<file path="src/rtl/multi_debouncer_if.sv">
// Switch/debounce bundle: raw switch levels in, clean levels and edge pulses out.
interface multi_debouncer_if #(
  parameter int N = 4
);
  logic [N-1:0] sw;
  logic [N-1:0] db;
  logic [N-1:0] rise;
  logic [N-1:0] fall;

  modport master (output sw, input db, input rise, input fall);
  modport slave  (input sw, output db, output rise, output fall);
endinterface

</file>
<file path="src/rtl/multi_debouncer.sv">
// N-channel switch debouncer sharing one sampling tick generator.
//
// state | meaning
// ------+--------------------------------------------------------------
// ZERO  | debounced level 0, synchronised input agrees
// WAIT1 | level 0, input high; counting stable ticks towards ONE
// ONE   | debounced level 1, synchronised input agrees
// WAIT0 | level 1, input low; counting stable ticks towards ZERO
module multi_debouncer #(
  parameter int N            = 4,
  parameter int TICK_M       = 500_000,
  parameter int STABLE_TICKS = 3
) (
  input  logic             clk,
  input  logic             reset,
  multi_debouncer_if.slave bus
);

  localparam int TW = $clog2(TICK_M);
  localparam int CW = $clog2(STABLE_TICKS + 1);
  localparam logic [TW-1:0] TICK_LAST = TW'(TICK_M - 1);
  localparam logic [CW-1:0] CNT_LAST  = CW'(STABLE_TICKS - 1);

  typedef enum logic [1:0] {
    ZERO  = 2'b00,
    WAIT1 = 2'b01,
    ONE   = 2'b10,
    WAIT0 = 2'b11
  } state_t;

  logic [TW-1:0] tick_cnt;
  logic          tick;

  logic [N-1:0] s1;
  logic [N-1:0] sw_s;

  state_t        state_q [N];
  state_t        state_d [N];
  logic [CW-1:0] cnt_q   [N];
  logic [CW-1:0] cnt_d   [N];

  logic [N-1:0] db_lvl;
  logic [N-1:0] rise_set;
  logic [N-1:0] fall_set;
  logic [N-1:0] rise_q;
  logic [N-1:0] fall_q;

  assign tick = (tick_cnt == TICK_LAST);

  // Free-running sampling tick shared by every channel.
  always_ff @(posedge clk) begin
    if (reset)     tick_cnt <= '0;
    else if (tick) tick_cnt <= '0;
    else           tick_cnt <= tick_cnt + 1'b1;
  end

  // Two-flop synchroniser on the raw switch inputs.
  always_ff @(posedge clk) begin
    if (reset) begin
      s1   <= '0;
      sw_s <= '0;
    end else begin
      s1   <= bus.sw;
      sw_s <= s1;
    end
  end

  // Per-channel state and stable-tick counter registers.
  always_ff @(posedge clk) begin
    for (int i = 0; i < N; i++) begin
      if (reset) begin
        state_q[i] <= ZERO;
        cnt_q[i]   <= '0;
      end else begin
        state_q[i] <= state_d[i];
        cnt_q[i]   <= cnt_d[i];
      end
    end
  end

  // Next-state logic; a bounce takes priority over a coincident tick.
  always_comb begin
    for (int i = 0; i < N; i++) begin
      state_d[i] = state_q[i];
      cnt_d[i]   = cnt_q[i];
      case (state_q[i])
        ZERO: begin
          if (sw_s[i]) begin
            state_d[i] = WAIT1;
            cnt_d[i]   = '0;
          end
        end
        WAIT1: begin
          if (!sw_s[i]) begin
            state_d[i] = ZERO;
            cnt_d[i]   = '0;
          end else if (tick) begin
            if (cnt_q[i] == CNT_LAST) begin
              state_d[i] = ONE;
              cnt_d[i]   = '0;
            end else begin
              cnt_d[i] = cnt_q[i] + 1'b1;
            end
          end
        end
        ONE: begin
          if (!sw_s[i]) begin
            state_d[i] = WAIT0;
            cnt_d[i]   = '0;
          end
        end
        WAIT0: begin
          if (sw_s[i]) begin
            state_d[i] = ONE;
            cnt_d[i]   = '0;
          end else if (tick) begin
            if (cnt_q[i] == CNT_LAST) begin
              state_d[i] = ZERO;
              cnt_d[i]   = '0;
            end else begin
              cnt_d[i] = cnt_q[i] + 1'b1;
            end
          end
        end
        default: begin
          state_d[i] = ZERO;
          cnt_d[i]   = '0;
        end
      endcase
    end
  end

  // Moore level output and edge detection on the committed transitions.
  always_comb begin
    for (int i = 0; i < N; i++) begin
      db_lvl[i]   = (state_q[i] == ONE) || (state_q[i] == WAIT0);
      rise_set[i] = (state_q[i] == WAIT1) && (state_d[i] == ONE);
      fall_set[i] = (state_q[i] == WAIT0) && (state_d[i] == ZERO);
    end
  end

  // Edge pulses registered so they line up with the first cycle of the new level.
  always_ff @(posedge clk) begin
    if (reset) begin
      rise_q <= '0;
      fall_q <= '0;
    end else begin
      rise_q <= rise_set;
      fall_q <= fall_set;
    end
  end

  assign bus.db   = db_lvl;
  assign bus.rise = rise_q;
  assign bus.fall = fall_q;

endmodule

</file>
<file path="src/flat_wrapper.sv">
// flat-port wrapper written by rule: the top's interface ports become plain ports
module multi_debouncer_flat 
#(
  parameter int N            = 4,
  parameter int TICK_M       = 500_000,
  parameter int STABLE_TICKS = 3
)
  (clk, reset, bus_sw, bus_db, bus_rise, bus_fall);
  multi_debouncer_if #(.N(N)) bus_i ();
  input  logic clk;
  input  logic reset;
  input wire logic [$bits(bus_i.sw)-1:0] bus_sw;
  output wire logic [$bits(bus_i.db)-1:0] bus_db;
  output wire logic [$bits(bus_i.rise)-1:0] bus_rise;
  output wire logic [$bits(bus_i.fall)-1:0] bus_fall;
  assign bus_i.sw = bus_sw;
  assign bus_db = bus_i.db;
  assign bus_rise = bus_i.rise;
  assign bus_fall = bus_i.fall;
  multi_debouncer #(.N(N), .TICK_M(TICK_M), .STABLE_TICKS(STABLE_TICKS)) u_core (.clk(clk), .reset(reset), .bus(bus_i));
endmodule
</file>
<file path="config.mk">
export PLATFORM = asap7
export DESIGN_NAME = multi_debouncer_flat
export DESIGN_NICKNAME = d
export VERILOG_FILES = /design/src/rtl/multi_debouncer_if.sv /design/src/rtl/multi_debouncer.sv /design/src/flat_wrapper.sv
export SDC_FILE = /design/constraint.sdc
export NUM_CORES = 1
export LEC_CHECK = 0
export BUFFER_PORTS_ARGS = -buffer_cell BUFx3_ASAP7_75t_R
export CORE_UTILIZATION = 40
export CORNER = BC
export DETAILED_ROUTE_END_ITERATION = 10
export PLACE_DENSITY = 0.66
export SLEW_MARGIN = 5
export SYNTH_ARGS = -nofsm -noshare
export SYNTH_HDL_FRONTEND = slang
export SYNTH_SLANG_ARGS = --single-unit
</file>
<file path="constraint.sdc">
# times in ps, capacitances in fF
create_clock -name clk -period 270 [get_ports clk]
set_input_delay 40.5 -clock clk [delete_from_list [all_inputs] [get_ports clk]]
set_output_delay 40.5 -clock clk [all_outputs]
set_load 1 [all_outputs]
</file>
# [After elaboration in Yosys (flattened, before gate mapping)]
# Memory sizes are Yosys's and may differ from the RTL's.
# Cells that the tools add are included.
[word_totals] mem_bits_rw=16 out_inout_bits=12 mem_count=2 register_bits=35 in_bits=6
[classes] eq_ne=21 bitwise=8 addsub=5 mux=75 n_reduce_logical=21
[memory_table] memory="u_core.cnt_q" words=4 word_bits=2 rd=4 rd_ports_with_merged_regs=0 write_ports=4 line_no="multi_debouncer.sv:39" source="logic [CW-1:0] cnt_q [N];"
[memory_table] memory="u_core.state_q" words=4 word_bits=2 rd=4 rd_ports_with_merged_regs=0 write_ports=4 line_no="multi_debouncer.sv:37" source="state_t state_q [N];"
[op_table] cell="$mux W2" n=64
[op_table] cell="$pmux W2 S4" n=8
[op_table] cell="$eq A2 B2 Y1 const B" n=16
[op_table] cell="$add A19 B1 Y19 const B" n=1
[op_table] cell="$eq A19 B19 Y1 const B" n=1
[op_table] cell="$logic_not A2 Y1" n=8
[op_table] cell="$add A2 B1 Y2 const B" n=4
[op_table] cell="$eq A2 B1 Y1 const B" n=4
[op_table] cell="$logic_and A1 B1 Y1" n=8
[op_table] cell="$or A1 B1 Y1" n=8
[op_table] cell="$logic_or A1 B1 Y1" n=4
[op_table] cell="$mux W1" n=3
[op_table] cell="$reduce_or A2 Y1" n=1

# [Logic depth before layout (Yosys ltp)]
# Gate-level depths: netlist (run 1).
[logic_depth] depth_word=7 ltp_mapped=7

# [Least setup slack after synthesis (run 1)]
# OpenSTA, ideal clock, no wires.
[synth_timing] path_type="reg-to-reg" start="reg u_core.tick_cnt[0]" end="reg u_core.tick_cnt[15]" setup_ps=15.2 slack_ps=54.1 required_time_ps=254.8 arrival_ps=200.7 path_stages_with_launch=7 cell_sequence="DFFHQNx1 > OR5x2 > OR5x1 > BUFx6f > OR4x1 > NAND2x1 > AND3x2"
[synth_between] elab_chain_cells=2 word_cells_on_any_way=3 cone_classes="add/sub: 1; eq/ne: 1; reduce/logical: 1"
[synth_lines] element="start: declaration" line_no="multi_debouncer.sv:31" source="logic [TW-1:0] tick_cnt;"
[synth_lines] element="start signal: assignment" line_no="multi_debouncer.sv:54" source="else tick_cnt <= tick_cnt + 1'b1;"
[synth_lines] element="branches (longest 2 deep; another with $add A19 B1 Y19)"
# Parallel ways; which one is timed is not known.
# A chain may end at the register's enable or synchronous reset.

# [Final worst setup path (run 1)]
[layout_timing] start="reg u_core.tick_cnt[0]" end="reg u_core.tick_cnt[17]"
# The elaborated chain is that of the path after synthesis.

==> results.json, run 1 <==
{
  "status": "finished, final reports clean",
  "yosysTopAreaCellShare_pct": 44.6,
  "antennaDiodeCount": 0,
  "cts_buffer_depth": 2,
  "ys_warn_count": 1,
  "synth.largest_area_cell": "DFFHQNx1",
  "path_max_fanout": 9,
  "numCtsBuffers": 5,
  "place_congestion": 0.524,
  "final-instance-count-excl-fill": 335,
  "grt_overflow": 0,
  "syn_area_um2": 33.4,
  "fillers": 389,
  "dr.pass1.iters": 2,
  "cts_tree": "done",
  "synthArstFlopShare_pct": 0,
  "clk_latency_ps": 42,
  "finalNetCount": 274,
  "clock.fmax_mhz": 4350,
  "num_vias": 2154,
  "critical_path.cell_chain": "OR5x2 > OR5x1 > OR4x1 > NAND2x1 > AND3x2",
  "maxCapViolations": 0,
  "grtUsageTotal_pct": 4.89,
  "synth.net_count": 261,
  "cts.sinks": 51,
  "finalHoldViolCount": 0,
  "skew_ps": 4.60,
  "m3_usage_pct": 9.44,
  "top_usage_layer": "M2",
  "via_per_inst": 6.43,
  "slew_headroom_pct": 73.6,
  "synthesis.instances": 255,
  "die_w_um": 11.1,
  "clkTransAtPathRegs_ps": 33,
  "ctsHoldBuffers": 0,
  "period_needed_ps": 230,
  "syn_to_final_growth_pct": 9.61,
  "grtUsagem4_pct": 1.57,
  "grt_use_m2_pct": 11.4,
  "dieHeight_um": 11.1,
  "cts_root_buf": "BUFx2",
  "p_leak_uw": 0.0221,
  "grt_max_degree": 20,
  "critPathMaxStageDelay_ps": 54,
  "critPathLaunch": "u_core.tick_cnt[0]$_SDFF_PP0_",
  "holdCritStartpoint": "bus_sw[0]",
  "crit_arrival_ps": 264,
  "p_total_uw": 444,
  "setup_viol": 0,
  "dp_hpwl_um": 341,
  "critical_path_required_ps": 304,
  "rows": 33,
  "r2r_start": "u_core.tick_cnt[0]$_SDFF_PP0_",
  "crit_path_end_kind": "register",
  "cts_setup_buffers": 0,
  "finalCritPeriodShare_pct": 85.2,
  "ys_seq_elements": 51,
  "die_area_um2": 124,
  "synth_area_per_cell_um2": 0.131,
  "tightest_slew_ps": 84.4,
  "io_pins": 18,
  "vdd_drop_max_mv": 2.53,
  "drive_above_1_share_pct": 23.0,
  "grt_pass1_vias": 1875,
  "startpoint_type": "register",
  "timing.setup.tns_ps": 0,
  "hold_path_class": "primary input to register",
  "cts-resized-gates": 0,
  "drt-initial-drc-count": 88,
  "route.detailed.drc": 0,
  "synth_seq_area_share_pct": 44.6,
  "power_density_nw_per_um2": 12100,
  "avgRoutedWirePerCell_um": 1.45,
  "grt_pass1_wl_um": 807,
  "synth_cell_type_count": 33,
  "ant_nets": 0,
  "placedCellCount": 327,
  "port_buffers": 17,
  "wirelength_um": 485,
  "synth_area_leaders": "DFFHQNx1 (45%), AND3x1 (7.3%), INVx1 (5.2%), NAND2x1 (5.0%), AND5x1 (4.5%)",
  "cpMaxStageDelayCell": "OR5x1",
  "drv_slew": 0,
  "ys.flop_type": "DFFHQNx1",
  "initial_core_util_pct": 41.3,
  "worstSetupPathType": "register to register",
  "htreeDepth": 2,
  "core_um2": 80.8,
  "rsz0062_at_grt": "no"
}
cell type report:
| class | instances | area, um^2 | share of cell area, % |
|---|---|---|---|
| multi-input combinational | 148 | 15.5 | 42.2 |
| sequential | 51 | 14.9 | 40.7 |
| timing repair buffer | 22 | 1.92 | 5.26 |
| tap | 66 | 1.92 | 5.26 |
| inverter | 40 | 1.75 | 4.78 |
| clock buffer | 7 | 0.554 | 1.51 |
| clock inverter | 1 | 0.102 | 0.279 |
layer usage:
| metal | vias up | share of wire, % | wire [um] |
|---|---|---|---|
| M1 | 908 | - | - |
| M2 | 1125 | 42 | 206 |
| M3 | 105 | 48 | 235 |
| M4 | 16 | 6.6 | 32 |
| M5 | 0 | 2.1 | 10 |
| M6 | 0 | 0 | 0 |
| M7 | - | 0 | 0 |
power by group:
part           internal, uW  switching [uW]  total [uW]
sequential              287            4.34         291
combinational          9.35            10.4        19.8
clock                  42.3            90.3         133
total                   339             105         444
metrics by stage:
step,hold WS (ps),instance area (um^2),util (%),setup slack [ps]
floorplan,32.8,33.4,-,54.1
global placement,33.1,35.9,44.4,44.3
detailed placement,33.1,35.9,44.4,42.6
CTS,4.59,36.6,45.3,41.4
global route,3.19,36.6,45.3,33.6
finish,5.55,36.6,45.3,40.0
Yosys cell counts, types with 2 or more instances:
cell	instances
AND2x2	8
AND3x1	28
AND3x2	2
AND4x1	4
AND5x1	13
AO21x1	4
AO221x1	6
AOI21x1	8
BUFx2	11
BUFx3	4
DFFHQNx1	51
INVx1	40
NAND2x1	19
NOR2x1	5
OA211x2	4
OR2x2	2
OR2x4	3
OR3x1	10
OR4x1	9
OR5x1	6
XNOR2x2	4
XOR2x2	3
registers in the layout, indices dropped and copies added, names as in the netlist:
name             count
u_core.bus.fall      4
u_core.s1            4
u_core.cnt_q         8
u_core.tick_cnt     19
u_core.sw_s          4
u_core.state_q       8
u_core.bus.rise      4
worst paths after layout:
kind	to	slack (ps)	cells past startpoint
setup / recovery	u_core.tick_cnt[17]$_SDFF_PP0_	40	5
setup reg to reg	u_core.tick_cnt[17]$_SDFF_PP0_	40	5
hold / removal	u_core.s1[0]$_SDFF_PP0_	6	2
hold reg to reg	u_core.sw_s[1]$_SDFF_PP0_	34	1
cells by family after synthesis:
kind of cell,share of synthesized area (%)
and+or+nand+nor,33.0
buffers and inverters,9.13
DFF,44.6
AOI/OAI and AO/OA,9.39
xor gates and xnor gates,3.89
critical path, delay by kind of cell (launching register included):
kind	cells	cell delay (ps)
DFF	1	52
and+or+nand+nor	5	167
cell usage in the layout (no fill, tap or decap):
cell type   n
DFFHQNx1   51
INVx1      40
AND3x1     28
BUFx3      22
NAND2x1    19
AND5x1     13
OR3x1      10
OR4x1       9
AND2x2      8
AOI21x1     8
AO221x1     6
OR5x1       6
BUFx2       6
NOR2x1      5
AND4x1      4
XNOR2x2     4
AO21x1      4
OA211x2     4
XOR2x2      3
OR2x4       3
OR2x2       2
AND3x2      2
OR5x2       1
NOR2x2      1
OR3x2       1
OR4x2       1
XNOR2x1     1
OR3x4       1
OAI21x1     1
AOI211x1    1
AO32x1      1
OA21x2      1
INVx5       1
BUFx4f      1
Power figures use the tool's default switching activity.
==> run 2, diff against run 1 <==
--- a/config.mk
+++ b/config.mk
@@ -8,2 +8,3 @@
 export BUFFER_PORTS_ARGS = -buffer_cell BUFx3_ASAP7_75t_R
+export CORE_ASPECT_RATIO = 0.5
 export CORE_UTILIZATION = 40
@@ -12,2 +13,3 @@
 export PLACE_DENSITY = 0.66
+export REMOVE_ABC_BUFFERS = 1
 export SLEW_MARGIN = 5
--- a/constraint.sdc
+++ b/constraint.sdc
@@ -4,2 +4,2 @@
 set_output_delay 40.5 -clock clk [all_outputs]
-set_load 1 [all_outputs]
+set_load 2 [all_outputs]
==> results.json, run 2 (synthesis results as in run 1) <==
{
  "grt_pass1_vias": 2014,
  "tightest_slew_ps": 75.5,
  "critPathMaxStageDelay_ps": 52,
  "wirelength_um": 487,
  "p_leak_uw": 0.0222,
  "syn_to_final_growth_pct": 7.95,
  "final_common_cell": "DFFHQNx1",
  "fin_util_pct": 45.1,
  "timing.setup.tns_ps": 0,
  "ant_nets": 0,
  "maxCapViolations": 0,
  "htreeDepth": 2,
  "placedCellCount": 305,
  "initial_core_util_pct": 41.8,
  "largest_reg_flops": 19,
  "hold_path_class": "primary input to register",
  "numCtsBuffers": 5,
  "clk_latency_ps": 43,
  "power_density_nw_per_um2": 13200,
  "rows": 23,
  "critical_path_required_ps": 314,
  "drive_above_1_share_pct": 22.2,
  "vdd_drop_max_mv": 4.03,
  "finalNetCount": 272,
  "cts_tree": "done",
  "worstSetupPathType": "register to register",
  "via_per_inst": 6.89,
  "avgRoutedWirePerCell_um": 1.56,
  "cts_setup_buffers": 0,
  "die_w_um": 14.9,
  "fillers": 382,
  "top_regs": "u_core.tick_cnt: 19 flops, u_core.cnt_q: 8 flops, u_core.state_q: 8 flops",
  "register_area_um2": 14.9,
  "grt_overflow": 0,
  "die_area_um2": 126,
  "startpoint_type": "register",
  "grt_max_degree": 20,
  "finalHoldViolCount": 0,
  "skew_ps": 3.31,
  "cts_root_buf": "BUFx4",
  "timing.hold.ws_ps": 5.47,
  "place_congestion": 0.482,
  "dr.pass1.iters": 4,
  "dp_hpwl_um": 352,
  "period_needed_ps": 228,
  "drv_slew": 0,
  "worst_slack_ps": 41.7,
  "status": "finished, final reports clean",
  "setup_viol": 0,
  "cpMaxStageDelayCell": "AND4x1",
  "grtUsageTotal_pct": 4.87,
  "cts-resized-gates": 0,
  "cts_buffer_depth": 2,
  "port_buffers": 17,
  "crit_arrival_ps": 273,
  "route.detailed.drc": 0,
  "path_max_fanout": 16,
  "multi_input_area_um2": 15.5,
  "drt-initial-drc-count": 56,
  "antennaDiodeCount": 0,
  "ctsHoldBuffers": 0,
  "slew_headroom_pct": 76.4,
  "num_vias": 2149,
  "finalCritPeriodShare_pct": 84.6,
  "grt_pass1_wl_um": 809,
  "clock.fmax_mhz": 4380,
  "cts.sinks": 51,
  "critical_path.cell_chain": "OR5x2 > INVx1 > AND4x1 > NOR2x2 > AND2x2",
  "pre_cts_ws_ps": 37.5,
  "final-instance-count-excl-fill": 312,
  "crit_path_end_kind": "register",
  "clkTransAtPathRegs_ps": 21,
  "top_register": "u_core.tick_cnt",
  "dieHeight_um": 8.46,
  "rsz0062_at_grt": "no",
  "layout_common_cells": "DFFHQNx1 (51), INVx1 (40), AND3x1 (28)",
  "io_pins": 18,
  "core_um2": 79.8
}
## run 2: changes by cell type in the layout (fill, tap and decap cells not counted), sizes merged
cell / before / now
INV: 41 / 40
BUF: 29 / 27
## run 2: area by class of cell
| cell class | count | area share, % |
|---|---|---|
| Timing Repair Buffer | 20 | 4.86 |
| Inverter | 40 | 4.86 |
| Tap cell | 46 | 3.72 |
| Clock buffer | 7 | 2.39 |
| Sequential cell | 51 | 41.3 |
| Multi-Input combinational cell | 148 | 42.9 |
## run 2: power breakdown
group,internal (uW),leakage [uW],switching [uW],total (uW)
logic,8.99,0.0131,10.3,19.3
clock network,78.6,0.000696,86.3,165
registers,287,0.00837,4.36,291
total,374,0.0222,101,475
## run 2: stage by stage
| step | cell area (um^2) | total power, uW |
|---|---|---|
| floorplan | 32.1 | 315 |
| CTS | 36.0 | 479 |
| global route | 36.0 | 486 |
| finish | 36.0 | 475 |
| detailed placement | 35.2 | 322 |
| global placement | 35.2 | 321 |
## run 2: worst max-delay path, delay by kind of cell (launching register included)
family	cells	cell delay, ps
flops	1	51
buf+inv	1	12
simple gates	4	162
## run 2: routing by layer
layer / routed length [um] / track usage [%]
M7: 0 / 0
M6: 0 / 0
M5: 19 / 2.07
M4: 30 / 1.30
M3: 237 / 9.78
M2: 200 / 10.6
## run 2: path summary, 6_finish.rpt
| path | start | endpoint | slack [ps] | cells after the start |
|---|---|---|---|---|
| worst min register to register | u_core.s1[2]$_SDFF_PP0_ | u_core.sw_s[2]$_SDFF_PP0_ | 33 | 1 |
| worst max register to register | u_core.tick_cnt[0]$_SDFF_PP0_ | u_core.tick_cnt[1]$_SDFF_PP0_ | 42 | 5 |
| worst min-delay path | bus_sw[1] | u_core.s1[1]$_SDFF_PP0_ | 5 | 2 |
| worst max-delay path | u_core.tick_cnt[0]$_SDFF_PP0_ | u_core.tick_cnt[1]$_SDFF_PP0_ | 42 | 5 |
==> run 3, diff against run 2 <==
- PLACE_DENSITY: 0.66 -> 0.68
- clock period: 270 -> 190 ps (I/O delays scaled with it)
==> results.json, run 3 (synthesis results as in run 1) <==
{
  "cts_buffer_depth": 2,
  "crit_path_end_kind": "register",
  "pre_cts_ws_ps": -22.1,
  "dp_hpwl_um": 381,
  "final_common_cell": "DFFHQNx1",
  "top_register": "u_core.tick_cnt",
  "wirelength_um": 561,
  "largest_reg_flops": 19,
  "final-instance-count-excl-fill": 347,
  "avgRoutedWirePerCell_um": 1.62,
  "maxCapViolations": 0,
  "grt_pass1_wl_um": 943,
  "wl_m3_um": 281,
  "critical_path.cell_chain": "OR5x2 > OR5x2 > OR4x1 > NAND2x1 > AND3x2",
  "top_regs": "u_core.tick_cnt: 19 flops, u_core.cnt_q: 8 flops, u_core.state_q: 8 flops",
  "hold_path_class": "primary input to register",
  "syn_to_final_growth_pct": 18.1,
  "skew_ps": 3.11,
  "hold_path_depth": 3,
  "p_int_uw": 540,
  "layout_common_cells": "DFFHQNx1 (51), BUFx3 (44), INVx1 (40)",
  "cpMaxStageDelayCell": "OR5x2",
  "worst_slack_ps": -11.6,
  "power_density_nw_per_um2": 17600,
  "critical_path_depth": 5,
  "antennaDiodeCount": 0,
  "num_vias": 2368,
  "initial_core_util_pct": 41.8,
  "cts_tree": "done",
  "dieHeight_um": 8.46,
  "startpoint_type": "register",
  "fillers": 381,
  "critical_path_required_ps": 227,
  "clk_latency_ps": 44,
  "reg2reg_depth": 5,
  "cts_root_buf": "BUFx4",
  "rsz0062_at_grt": "yes",
  "rows": 23,
  "core_um2": 79.8,
  "die_area_um2": 126,
  "finalNetCount": 306,
  "cp_common_cell": "OR5x2",
  "clock.fmax_mhz": 4960,
  "tightest_slew_ps": 66.6,
  "route.m4.wl_um": 29,
  "drv_slew": 0,
  "dpl_cell_area_um2": 37.1,
  "grt_overflow": 0,
  "clkTransAtPathRegs_ps": 21,
  "die_w_um": 14.9,
  "placedCellCount": 326,
  "worstSetupPathType": "register to register",
  "cp_top_family": "simple AND/OR/NAND/NOR gates",
  "critPathMaxStageDelay_ps": 49,
  "finalCritPeriodShare_pct": 106,
  "port_buffers": 17,
  "slew_headroom_pct": 79.2,
  "period_needed_ps": 202,
  "status": "finished, violations left",
  "path_max_fanout": 8,
  "crit_arrival_ps": 238,
  "p_sw_uw": 154,
  "grt_max_degree": 16,
  "fin_util_pct": 49.4,
  "dr.pass1.iters": 2,
  "via_per_inst": 6.82,
  "htreeDepth": 2,
  "p_comb_share_pct": 5.4,
  "numCtsBuffers": 5,
  "seqPwrFrac_pct": 59.3,
  "setup_viol": 30,
  "finalHoldViolCount": 0,
  "switching_share_pct": 22.2,
  "place_congestion": 0.491,
  "path_buf_inv": 0,
  "p_leak_uw": 0.0267,
  "drt-initial-drc-count": 51,
  "stdcell_area_um2": 39.4,
  "clockPowerShare_pct": 35.3,
  "io_pins": 18,
  "grt_pass1_vias": 2251,
  "cts.sinks": 51,
  "violations": "negative setup slack",
  "grtUsageTotal_pct": 5.71,
  "route.detailed.drc": 0,
  "vdd_drop_max_mv": 6.42,
  "drive_above_1_share_pct": 31.6,
  "ant_nets": 0,
  "drt-m2-wl_um": 233
}
==> run 3: changes by cell type in the layout (fill, tap and decap cells not counted), moves of 2 or more <==
cell    change
BUFx3      +24
BUFx2       +5
BUFx6f      +3
AND2x4      +2
==> run 3: worst reg2reg max path, stage delays in order, from the launching register on <==
cell and delay, ps:
DFFHQNx1 41, OR5x2 41, OR5x2 49, OR4x1 34, NAND2x1 9, AND3x2 21
==> run 3: timing repair <==
action / in CTS / in global routing
hold buffers: 5 / 0
gates cloned: 1 / 1
resized for setup: 2 / 5
setup buffers: 3 / 3
endpoints found under the hold margin: 6 / 0
endpoints found under the setup margin: 16 / 32
pin swaps: 6 / 4
==> run 3: area by class of cell <==
| class | count | area, um^2 | share of cell area [%] |
|---|---|---|---|
| flip-flops and latches | 51 | 14.9 | 37.7 |
| repair buffers | 52 | 4.65 | 11.8 |
| inverters | 40 | 1.75 | 4.44 |
| clock inverters | 1 | 0.0729 | 0.185 |
| multi-input cells | 150 | 15.9 | 40.3 |
| well taps | 46 | 1.34 | 3.40 |
| clock buffers | 7 | 0.860 | 2.18 |
==> run 3: final timing paths <==
path                                                    start                             end  slack, ps
worst max-delay path            u_core.tick_cnt[0]$_SDFF_PP0_  u_core.tick_cnt[17]$_SDFF_PP0_        -12
worst min-delay path                                bus_sw[0]         u_core.s1[0]$_SDFF_PP0_          5
worst max register to register  u_core.tick_cnt[0]$_SDFF_PP0_  u_core.tick_cnt[17]$_SDFF_PP0_        -12
worst min register to register        u_core.s1[2]$_SDFF_PP0_       u_core.sw_s[2]$_SDFF_PP0_         33
==> run 3: through the flow <==
stage | TNS [ps] | total power, uW | hold slack [ps]
after detailed placement | -136 | 462 | 33.2
after global routing | -240 | 710 | 3.85
after floorplan | -1144 | 448 | 23.7
after CTS | -85.8 | 696 | 4.50
final | -103 | 695 | 5.37
after global placement | -114 | 461 | 32.9
==> run 3: power groups by stage <==
| stage | clock, uW | combinational, uW | sequential [uW] |
|---|---|---|---|
| floorplan | 0 | 19.0 | 429 |
| global placement | 0 | 33.4 | 428 |
| detailed placement | 0 | 34.2 | 428 |
| CTS | 247 | 37.3 | 412 |
| global route | 259 | 39.0 | 412 |
| finish | 245 | 37.3 | 412 |
==> run 3: metal layers <==
metal | global-route usage [%] | vias up | share of wire, %
M1 | - | 974 | -
M2 | 12.6 | 1294 | 42
M3 | 11.6 | 81 | 50
M4 | 1.58 | 19 | 5.2
M5 | 2.07 | 0 | 2.9
M6 | 0 | 0 | 0
M7 | 0 | - | 0
